$ cat src/rtl/instr_buffer.sv
// instr_buffer -- fetch-to-decode instruction buffer.
//
// Small first-word-fall-through FIFO of {PC, instruction} pairs. Fetch pushes
// through a valid/ready handshake. Decode sees the head entry combinationally
// and pops it with out_ready. A flush (taken branch / redirect) discards every
// buffered entry, and it also drops any push offered in the same cycle.
//
// Optional feature: define IBUF_PREDECODE_EN to store a per-entry
// control-flow bit (JAL/JALR/BRANCH opcode) and present it on out_is_ctrl.
// Without the macro, out_is_ctrl is tied to 0 and no extra storage is built.
//
// Ports:
//   clk, rst_n                      clock, asynchronous active-low reset
//   flush                           discard all entries
//   in_valid/in_ready/in_pc/in_instr     fetch side handshake + payload
//   out_valid/out_ready/out_pc/out_instr decode side handshake + payload
//   out_is_ctrl                     head entry is a control-flow instruction
//   count                           number of valid entries
module instr_buffer #(
    parameter int DEPTH = 4
) (
    input  logic                       clk,
    input  logic                       rst_n,
    input  logic                       flush,
    input  logic                       in_valid,
    output logic                       in_ready,
    input  logic [31:0]                in_pc,
    input  logic [31:0]                in_instr,
    output logic                       out_valid,
    input  logic                       out_ready,
    output logic [31:0]                out_pc,
    output logic [31:0]                out_instr,
    output logic                       out_is_ctrl,
    output logic [$clog2(DEPTH):0]     count
);
    localparam int AW = $clog2(DEPTH);
    localparam int CW = AW + 1;
    localparam logic [CW-1:0] FULL = CW'(DEPTH);

    typedef struct packed {
        logic [31:0] pc;
        logic [31:0] instr;
    } entry_t;

    entry_t          mem [DEPTH];
    logic [AW-1:0]   rd_ptr, wr_ptr;
    logic            push, pop;

    // Handshake flags come from registered count only, so out_ready never
    // reaches in_ready combinationally.
    assign in_ready  = (count != FULL);
    assign out_valid = (count != '0);

    // Flush swallows any push offered in the same cycle.
    assign push = in_valid && in_ready && !flush;
    assign pop  = out_valid && out_ready;

    // Payload storage needs no reset: the outputs are masked while empty.
    always_ff @(posedge clk) begin
        if (push) mem[wr_ptr] <= '{pc: in_pc, instr: in_instr};
    end

    always_ff @(posedge clk or negedge rst_n) begin
        if (!rst_n) begin
            rd_ptr <= '0;
            wr_ptr <= '0;
            count  <= '0;
        end else if (flush) begin
            rd_ptr <= '0;
            wr_ptr <= '0;
            count  <= '0;
        end else begin
            if (push) wr_ptr <= wr_ptr + AW'(1);
            if (pop)  rd_ptr <= rd_ptr + AW'(1);
            case ({push, pop})
                2'b10:   count <= count + CW'(1);
                2'b01:   count <= count - CW'(1);
                default: count <= count;
            endcase
        end
    end

    assign out_pc    = out_valid ? mem[rd_ptr].pc    : 32'h0;
    assign out_instr = out_valid ? mem[rd_ptr].instr : 32'h0;

`ifdef IBUF_PREDECODE_EN
    // Control-flow classification is done once at push time so decode sees
    // it straight out of a flop.
    logic [DEPTH-1:0] ctrl_mem;
    logic             ctrl_in;

    assign ctrl_in = (in_instr[6:0] == 7'b1101111) ||  // JAL
                     (in_instr[6:0] == 7'b1100111) ||  // JALR
                     (in_instr[6:0] == 7'b1100011);    // BRANCH

    always_ff @(posedge clk) begin
        if (push) ctrl_mem[wr_ptr] <= ctrl_in;
    end

    assign out_is_ctrl = out_valid && ctrl_mem[rd_ptr];
`else
    assign out_is_ctrl = 1'b0;
`endif

endmodule

$ cat config.mk
export PLATFORM = ihp-sg13g2
export DESIGN_NAME = instr_buffer
export DESIGN_NICKNAME = d
export VERILOG_FILES = /design/src/rtl/instr_buffer.sv
export SDC_FILE = /design/constraint.sdc
export NUM_CORES = 1
export LEC_CHECK = 0
export ABC_CLOCK_PERIOD_IN_PS = 1100
export BUFFER_PORTS_ARGS = -buffer_cell sg13g2_buf_4
export CAP_MARGIN = 40
export CORE_MARGIN = 22
export CORE_UTILIZATION = 55
export DETAILED_ROUTE_END_ITERATION = 10
export PLACE_DENSITY = 0.88
export SLEW_MARGIN = 20
export SYNTH_ARGS = -nofsm -noshare
export SYNTH_HDL_FRONTEND = slang
export SYNTH_SLANG_ARGS = --single-unit
$ cat constraint.sdc
create_clock -name clk -period 1.1 [get_ports clk]
set_input_delay 0.165 -clock clk [delete_from_list [all_inputs] [get_ports clk]]
set_output_delay 0.165 -clock clk [all_outputs]
set_load 0.02 [all_outputs]
==> results of run 1 <==
power by group:
part | switching (W) | internal (W)
combinational | 0.00132 | 0.00269
clock | 0.00289 | 0.00586
sequential | 0.000941 | 0.0162
registers in the layout (all words and copies together), names as in the netlist:
name and flops:
mem 256, count 3, rd_ptr 2, wr_ptr 2
path summary, 6_finish.rpt:
path / depth (start not counted) / to
worst max-delay path: 5 / out_instr[26]
worst min-delay path: 2 / mem[1][50]
worst max register to register: 10 / mem[2][58]
worst min register to register: 1 / mem[1][43]
max in group asynchronous: 1 / count[2]
min in group asynchronous: 1 / wr_ptr[0]
per-layer routing:
layer	wire [um]	up-vias	share of wire	GRT usage
Metal2	25030	3453	0.59	0.2327
Metal5	0	-	0	0
Metal4	613	0	0.014	0.001576
Metal1	-	3843	-	-
Metal3	16670	94	0.39	0.1257
synthesized netlist by cell type (2+ instances only):
library cell,count,share of area
and2_1,65,0.026
buf_1,11,0.0036
buf_2,10,0.0041
nand2b_1,2,0.00081
xor2_1,2,0.0013
nand2_2,3,0.0015
nor2b_1,3,0.0012
dfrbpq_1,263,0.58
nand4_1,2,0.00097
o21ai_1,5,0.0020
mux2_1,253,0.21
buf_8,22,0.023
nor2_1,6,0.0019
mux2_2,5,0.0045
nand2_1,3,0.00097
a21oi_1,4,0.0016
mux4_1,64,0.11
nor3_1,2,0.00081
buf_16,14,0.028
per-stage QoR:
| stage | util | setup WS, ps | total power, W |
|---|---|---|---|
| CTS | 0.7330 | -262.0 | 0.02964 |
| global route | 0.7628 | -333.2 | 0.03072 |
| floorplan | - | 8.389 | 0.01942 |
| finish | 0.7628 | -261.2 | 0.02989 |
| detailed placement | 0.6511 | -84.47 | 0.02069 |
| global placement | 0.6511 | -73.19 | 0.02050 |
final cells by class:
class                   instances  area (um2)
flip-flops and latches        263       12890
fillers                      1355        9558
multi-input cells             428        8136
repair buffers                288        5806
clock buffers                  49        2027
tie cells                     257        1865
clock inverters                 1       5.443
inverters                       1       5.443
logic make-up (layout without fill, tap and decap cells):
group | Yosys count | in the layout | synth area share
AO/OA/AOI/OAI | 11 | 11 | 0.004785
XOR/XNOR | 2 | 2 | 0.001298
buffers and inverters | 59 | 339 | 0.06012
flip-flops | 263 | 263 | 0.5761
multiplexers | 322 | 322 | 0.3188
other | 2 | 257 | 0.0006490
AND/OR/NAND/NOR | 93 | 93 | 0.03829
timing repair:
action                     4_1_cts  5_1_grt
setup buffers                   25       38
setup endpoints to repair      175      281
pin swaps                       22       18
resized for setup               98       78
==> results.py, run 1 <==
metrics = {
    "cts": {
        "clk_latency_ps": 310,
        "clockBufferDepth": 3,
        "clk_pin_slew_ps": 30,
        "cts.sinks": 263,
        "cts_tree": "done",
        "postCtsHoldBufs": 0,
        "h-tree-depth": 3,
        "cts_made_buffers": 42,
        "cts_root_buffer": "buf_8",
    },
    "floorplanning": {
        "io_pins": 139,
        "core_um2": 40290,
        "initial_core_util": 0.5551,
        "die-area_um2": 60340,
        "nWellTaps": 0,
        "die_h_um": 245.7,
        "num_rows": 53,
        "die_w_um": 245.7,
    },
    "placed_design": {
        "hpwl_um": 28760,
        "numPortBuffers": 137,
        "globalplace.congestion": 0.5247,
        "placed_area_um2": 26230,
        "placed_cells": 1179,
    },
    "detailed_routing": {
        "routed-via-count": 7390,
        "drtPass1Iterations": 5,
        "via_per_inst": 5.742,
        "drcViolationCount": 0,
        "wl_per_cell_um": 32.88,
        "drt_wl_total_um": 42310,
        "ant_nets": 0,
        "drt_iter0_drc": 343,
    },
    "cells_and_area": {
        "final_cell_mix": "260 x dfrbpq_1, 256 x tiehi, 253 x mux2_1",
        "fin_cells": 1287,
        "area_growth_pct": 37.42,
        "layout_commonest_cell": "dfrbpq_1",
        "drive_above_1_share": 0.2486,
        "nets": 1350,
        "diodes": 0,
        "finalInstanceArea_um2": 30730,
    },
    "critical_path": {
        "ff2ff_setup_slack_ps": -80,
        "cp_max_fo": 7,
        "path_class": "flip-flop to primary output",
        "crit_path_max_incr_delay_ps": 240,
        "start_kind": "flip-flop",
        "end_kind": "primary output",
        "r2r_start": "count[0]",
        "critPathBufInv": 3,
        "crit_chain": "buf_8, buf_8, mux4_1, and2_2, buf_8",
        "cp-startpoint": "rd_ptr[0]",
        "crit_family": "buffers and inverters",
        "cp.required_ps": 940,
        "cpMaxStageDelayCell": "dfrbpq_2",
        "cp_common_cell": "buf_8",
        "arrival_ps": 1200,
    },
    "timing": {
        "holdWs_ps": 65.04,
        "tns_ps": -21070,
        "max_freq_ghz": 0.7346,
        "fanout_violations": 0,
        "finalCriticalPeriod_ps": 1361,
        "period_share": 1.237,
        "rsz0062_at_grt": "true",
        "slew_headroom": 0.9266,
        "finalSetupViolCount": 301,
        "setup_slack_ps": -261.2,
        "finalHoldViolCount": 0,
        "tightest_slew_ps": 184.0,
        "fin_skew_ps": 8.692,
        "slew_violations": 0,
    },
    "global_routing": {
        "grt_pass1_wl_um": 61140,
        "grt_max_degree": 9,
        "grt_overflow_total": 0,
        "grt_pass1_vias": 7952,
        "antenna_found_initial": 0,
        "grt_usage": 0.08696,
    },
    "worst_hold_path": {
        "holdCritStartpoint": "in_pc[18]",
        "worstHoldPathType": "input port to flip-flop",
    },
    "synthesis": {
        "syn_area_um2": 22360,
        "ys_ff_latch": 263,
        "avgSynthCellArea_um2": 29.74,
        "synth-main-ff-cell": "dfrbpq_1",
        "yosysWarnings": 1,
        "synth_seq_area_share": 0.5761,
        "synthCells": 752,
        "synth_cell_types": 32,
    },
    "outcome": {
        "violations": "setup timing",
        "run_status": "complete, but fails checks",
    },
    "power": {
        "peakVddDrop_mv": 27.19,
        "power_per_cell_area_nw_per_um2": 972.5,
        "p_leak_nw": 943.7,
    },
    "flow_run": {
        "maxCapViolCount": 0,
    },
}
No activity file was read; power rests on OpenSTA's default activity.
==> inputs of run 2 (changes only) <==
Settings changed: ABC_AREA set to 1, PLACE_DENSITY 0.88 to 0.87.
==> run 2 against run 1 <==
The run still ends with setup timing unresolved. Largest cell class unchanged. Combinational power increased to 3.9 times the previous value. Synthesized area grew 5.3%. Wire length grew 57%. Critical endpoint is now out_instr[20]. Final cell count grew 58%. Register-to-register slack got worse by 220 ps. Total power grew 54%. Clock skew is 3.8 ps lower. Worst setup slack worse by 110 ps. Sequential share of layout area is 6.8 points lower.
==> results.py, run 2 <==
metrics = {
    "synthesis": {
        "synth.area.top_cells": "dfrbpq_1 55%, o21ai_1 12%, nand2_1 8.2%, a21oi_1 5.0%, buf_8 5.0%",
        "synth_seq_area_share": 0.5471,
        "syn_area_um2": 23550,
        "synthDominantCellAreaShare": 0.5471,
        "synth_area_leader_cell": "dfrbpq_1",
        "synth_cell_types": 25,
        "yosys-top-cells-count": "322 x o21ai_1, 267 x nand2_1, 263 x dfrbpq_1",
        "synth-main-ff-cell": "dfrbpq_1",
        "ys_ff_latch": 263,
        "synth.most_common_cell": "o21ai_1",
        "yosysWarnings": 1,
        "synthCells": 1450,
        "avgSynthCellArea_um2": 16.24,
    },
    "timing": {
        "setup_slack_ps": -375.2,
        "finalSetupViolCount": 322,
        "rsz0062_at_grt": "true",
        "fanout_violations": 0,
        "finalCriticalPeriod_ps": 1475,
        "fin_skew_ps": 4.903,
        "period_share": 1.341,
        "finalHoldViolCount": 0,
        "tightest_slew_ps": 203.6,
        "max_freq_ghz": 0.6779,
        "slew_headroom": 0.9188,
        "tns_ps": -59090,
        "slew_violations": 0,
    },
    "detailed_routing": {
        "wl_metal2_um": 36710,
        "drt_iter0_drc": 1290,
        "wl_metal3_um": 22770,
        "drtPass1Iterations": 5,
        "via_per_inst": 6.424,
        "drcViolationCount": 0,
        "dr_wl_metal4_um": 6861,
        "drt_wl_total_um": 66360,
        "wl_per_cell_um": 32.54,
        "routed-via-count": 13100,
        "ant_nets": 0,
    },
    "placed_design": {
        "numPortBuffers": 137,
        "globalplace.congestion": 0.5069,
        "place_ws_ps": -77.69,
        "hpwl_um": 34850,
    },
    "cells_and_area": {
        "fin_util": 0.8720,
        "diodes": 0,
        "final_cell_mix": "322 x o21ai_1, 259 x dfrbpq_1, 256 x tiehi",
        "fill_cells": 1103,
        "area_growth_pct": 56.01,
        "reg.largest.list": "mem x256, count x3",
        "largest_reg_flops": 256,
        "top_register": "mem",
        "layout_commonest_cell": "o21ai_1",
        "drive_above_1_share": 0.3070,
        "nets": 2102,
    },
    "critical_path": {
        "start_kind": "flip-flop",
        "r2r_end": "mem[3][37]",
        "crit_chain": "buf_1, buf_8, buf_8, buf_4, nand2b_1, nand3_1, a21oi_2, buf_8",
        "cp_max_fo": 8,
        "cp.required_ps": 940,
        "end_kind": "primary output",
        "r2r_start": "count[0]",
        "worstSetupEndpoint": "out_instr[20]",
        "cp_common_cell": "buf_8",
        "path_class": "flip-flop to primary output",
        "cpMaxStageDelayCell": "dfrbpq_2",
        "arrival_ps": 1310,
        "crit_path_max_incr_delay_ps": 200,
        "cp-startpoint": "rd_ptr[0]",
        "rr_worst_depth": 11,
        "ff2ff_setup_slack_ps": -300,
    },
    "global_routing": {
        "antenna_found_initial": 0,
        "grt_pass1_wl_um": 86110,
        "grt_usage": 0.1170,
        "grt_max_degree": 9,
        "grt_overflow_total": 0,
        "grt_pass1_vias": 12010,
    },
    "power": {
        "p_leak_nw": 815.1,
        "power_per_cell_area_nw_per_um2": 1252,
        "peakVddDrop_mv": 28.16,
        "power_w": 0.04598,
    },
    "worst_hold_path": {
        "worstHoldPathType": "input port to async pin",
    },
    "flow_run": {
        "maxCapViolCount": 0,
    },
    "cts": {
        "h-tree-depth": 3,
        "clk_pin_slew_ps": 30,
        "cts_tree": "done",
        "cts.sinks": 263,
        "clockBufferDepth": 3,
        "cts_made_buffers": 42,
        "cts_root_buffer": "buf_8",
        "clk_latency_ps": 310,
    },
    "floorplanning": {
        "num_rows": 54,
        "die_w_um": 250.9,
        "initial_core_util": 0.5590,
        "core_um2": 42130,
        "io_pins": 139,
        "die_h_um": 250.9,
        "nWellTaps": 0,
        "die-area_um2": 62960,
    },
    "outcome": {
        "run_status": "complete, but fails checks",
        "violations": "setup timing",
    },
}
## run 2: cell types whose count changed after synthesis, sizes merged, moves of 2 or more
cell | before | now
inv | 1 | 140
nand2 | 6 | 271
xor2 | 2 | 0
and2 | 65 | 0
o21ai | 5 | 322
buf | 58 | 110
mux2 | 258 | 1
nand3 | 1 | 70
a21oi | 5 | 134
mux4 | 64 | 0
nor2 | 7 | 3
nand2b | 2 | 128
nor2b | 3 | 1
## run 2: what timing repair did
item | in CTS | in global routing
pin swaps | 78 | 78
gates resized for setup | 372 | 288
cloned | 0 | 0
setup buffers | 37 | 30
endpoints found under the setup margin | 260 | 329
hold endpoints to repair | 0 | 1
hold buffers | 0 | 1
## run 2: power breakdown
part	total, W	internal (W)	switching [W]
sequential	0.0212	0.0192	0.00205
clock	0.00893	0.00587	0.00307
combinational	0.0158	0.00816	0.00767
total	0.0460	0.0332	0.0128
## run 2: worst min path at each step
stage	endpoint	slack (ps)	cells past startpoint
2_1_floorplan	rd_ptr[1]	220	1
3_3_place_gp	mem[1][10]	270	2
3_5_place_dp	rd_ptr[1]	280	2
4_1_cts	rd_ptr[1]	10	2
5_1_grt	wr_ptr[0]	50	1
6_report	wr_ptr[0]	80	1
## run 2: area by class of cell
| cell class | count | area [um2] | area share |
|---|---|---|---|
| multi-input cells | 935 | 8916 | 0.2427 |
| clock inverters | 1 | 5.443 | 0.0001482 |
| repair buffers | 394 | 10240 | 0.2788 |
| tie cells | 257 | 1865 | 0.05077 |
| inverters | 140 | 791.1 | 0.02153 |
| clock buffers | 49 | 2027 | 0.05517 |
| flip-flops and latches | 263 | 12890 | 0.3509 |
## run 2: worst max-delay path, delay by kind of cell (launching register included)
kind	cells	cell delay, ps
simple gates	2	190
flops	1	200
buf+inv	5	490
compound gates	1	130
## run 2: kinds of logic after synthesis
logic type	after synthesis	synth area share
AND/OR/NAND/NOR	477	0.1636
flip-flops	263	0.5471
multiplexers	1	0.0007705
AO/OA/AOI/OAI	456	0.1764
XOR/XNOR	1	0.0006164
other	2	0.0006164
buffers and inverters	250	0.1109
## run 2: metal layers
layer   up-vias  GRT usage  share of wire
Metal5        -          0        0.00020
Metal4        4   0.007043           0.10
Metal3      928     0.1490           0.34
Metal2     6288     0.3345           0.55
Metal1     5879          -              -
## run 2: per-stage QoR
| stage | instance area (um2) | hold WS [ps] | cells |
|---|---|---|---|
| floorplan | 25400 | 223.7 | 1705 |
| global placement | 28140 | 273.3 | 1941 |
| detailed placement | 28140 | 277.0 | 1941 |
| CTS | 34150 | 13.35 | 2028 |
| global route | 36740 | 51.74 | 2039 |
| finish | 36740 | 83.11 | 2039 |
==> inputs of run 3 (changes only) <==
Settings changed: CORE_UTILIZATION 55 to 40, PLACE_DENSITY 0.87 to 0.69.
==> run 3 against run 2 <==
The run still ends with setup timing unresolved. Total power is 3.7% lower. Final area is 1.3% lower. Sequential power shrank 2%. Hold slack better by 6.2 ps. Critical path type unchanged. Critical endpoint is now out_instr[9]. Largest cell class unchanged. Highest routed layer is now Metal4.
==> results.py, run 3 (synthesis results as in run 2) <==
metrics = {
    "cells_and_area": {
        "largest_reg_flops": 256,
        "area_growth_pct": 53.99,
        "top_register": "mem",
        "ff_latch_area_um2": 12890,
        "reg.largest.list": "mem x256, count x3",
        "final_cell_mix": "322 x o21ai_1, 258 x dfrbpq_1, 256 x tiehi",
        "fin_util": 0.6184,
        "layout_commonest_cell": "o21ai_1",
        "diodes": 0,
        "nets": 2110,
        "drive_above_1_share": 0.2697,
        "fill_cells": 2781,
        "multi_input_area_um2": 8695,
    },
    "timing": {
        "fin_skew_ps": 11.70,
        "finalSetupViolCount": 205,
        "slew_violations": 0,
        "holdWs_ps": 89.31,
        "fanout_violations": 0,
        "tightest_slew_ps": 174.1,
        "finalHoldViolCount": 0,
        "period_share": 1.279,
        "max_freq_ghz": 0.7108,
        "slew_headroom": 0.9306,
        "finalCriticalPeriod_ps": 1407,
        "setup_slack_ps": -306.9,
        "rsz0062_at_grt": "true",
        "tns_ps": -16880,
    },
    "global_routing": {
        "grt_usage": 0.07394,
        "antenna_found_initial": 0,
        "grt_pass1_wl_um": 72410,
        "grt_pass1_vias": 11060,
        "grt_max_degree": 9,
        "grt_overflow_total": 0,
    },
    "critical_path": {
        "start_kind": "flip-flop",
        "cpMaxStageDelayCell": "dfrbpq_2",
        "cp_common_cell": "buf_16",
        "path_class": "flip-flop to primary output",
        "cp_max_fo": 8,
        "ff2ff_setup_slack_ps": -60,
        "arrival_ps": 1240,
        "crit_chain": "inv_4, buf_16, buf_16, buf_16, buf_16, a21oi_1, o21ai_1, a21oi_1, buf_4",
        "crit_path_max_incr_delay_ps": 200,
        "end_kind": "primary output",
        "cp.required_ps": 940,
    },
    "power": {
        "switching_power_w": 0.01120,
        "power_w": 0.04429,
        "peakVddDrop_mv": 27.64,
        "p_leak_nw": 1792,
        "p_comb_frac": 0.332,
        "p_int_w": 0.03308,
        "power_frac_clock": 0.200,
        "p_seq_frac": 0.468,
        "p_sw_frac": 0.2529,
        "power_per_cell_area_nw_per_um2": 1221,
    },
    "detailed_routing": {
        "routed-via-count": 11060,
        "drt_iter0_drc": 567,
        "drcViolationCount": 0,
        "via_per_inst": 5.404,
        "wl_metal2_um": 29410,
        "drt_wl_total_um": 49720,
        "wl_metal3_um": 19430,
        "wl_per_cell_um": 24.29,
        "dr_wl_metal4_um": 882,
        "drtPass1Iterations": 5,
        "ant_nets": 0,
    },
    "outcome": {
        "violations": "setup timing",
        "run_status": "complete, but fails checks",
    },
    "floorplanning": {
        "nWellTaps": 0,
        "core_um2": 58640,
        "num_rows": 64,
        "die_w_um": 286.6,
        "initial_core_util": 0.4016,
        "die_h_um": 286.6,
        "die-area_um2": 82160,
        "io_pins": 139,
    },
    "worst_hold_path": {
        "worstHoldPathType": "input port to async pin",
    },
    "placed_design": {
        "globalplace.congestion": 0.4940,
        "place_ws_ps": -206.5,
        "numPortBuffers": 137,
        "hpwl_um": 35150,
    },
    "flow_run": {
        "maxCapViolCount": 0,
    },
    "cts": {
        "clockBufferDepth": 3,
        "h-tree-depth": 3,
        "cts.sinks": 263,
        "clk_latency_ps": 310,
        "cts_root_buffer": "buf_8",
        "cts_made_buffers": 42,
        "cts_tree": "done",
        "clk_pin_slew_ps": 30,
    },
}
-- run 3: changes by cell type in the layout (fill, tap and decap cells not counted), moves of 2 or more --
| cell | before | now |
|---|---|---|
| a21oi_2 | 91 | 87 |
| nand2_1 | 158 | 212 |
| buf_1 | 30 | 54 |
| a21oi_1 | 43 | 47 |
| buf_16 | 166 | 164 |
| nand2_2 | 113 | 59 |
| buf_8 | 115 | 101 |
-- run 3: through the flow --
step                      std cells  instance area [um2]
final                          2047                36260
after global placement         1942                28480
after detailed placement       1944                28490
after CTS                      2011                32340
after global routing           2047                36260
after floorplan                1705                25400
-- run 3: cell type report --
| cell class | instances | share of cell area |
|---|---|---|
| clock inverters | 1 | 0.0001501 |
| clock buffers | 49 | 0.05589 |
| repair buffers | 402 | 0.2756 |
| multi-input cells | 935 | 0.2398 |
| inverters | 140 | 0.02161 |
| flip-flops and latches | 263 | 0.3555 |
| tie cells | 257 | 0.05143 |
-- run 3: final timing paths --
kind                              startpoint            to  cells after the start
min in group clk                in_instr[13]    mem[3][13]                      3
max in group asynchronous              rst_n     wr_ptr[1]                      1
worst min register to register    mem[0][53]    mem[0][53]                      2
worst min-delay path                   rst_n     rd_ptr[1]                      1
worst max-delay path               rd_ptr[1]  out_instr[9]                      9
worst max register to register      count[0]    mem[2][37]                      8
-- run 3: power by group through the flow --
stage                     registers (W)  clock network, W  logic [W]
after floorplan                  0.0202                 0    0.00645
after global placement           0.0206                 0     0.0107
after detailed placement         0.0207                 0     0.0109
after CTS                        0.0206           0.00896     0.0127
after global routing             0.0211           0.00933     0.0158
final                            0.0207           0.00885     0.0147
-- run 3: worst max-delay path: cells and delay by family, from the launching register on --
kind	cells	cell delay [ps]
buf+inv	6	450
compound gates	3	260
flops	1	200
-- run 3: layer usage --
layer   global-route usage  up-vias  part of all wire
Metal5                   0        -                 0
Metal4                   0        0             0.018
Metal3              0.1104      180              0.39
Metal2              0.1946     4991              0.59
Metal1                   -     5890                 -
-- run 3: repair_timing --
action / 4_1_cts / 5_1_grt
hold buffers: 1 / 0
setup buffers: 19 / 37
hold endpoints to repair: 1 / 0
resized for setup: 199 / 313
endpoints found under the setup margin: 113 / 295
pin swaps: 66 / 71
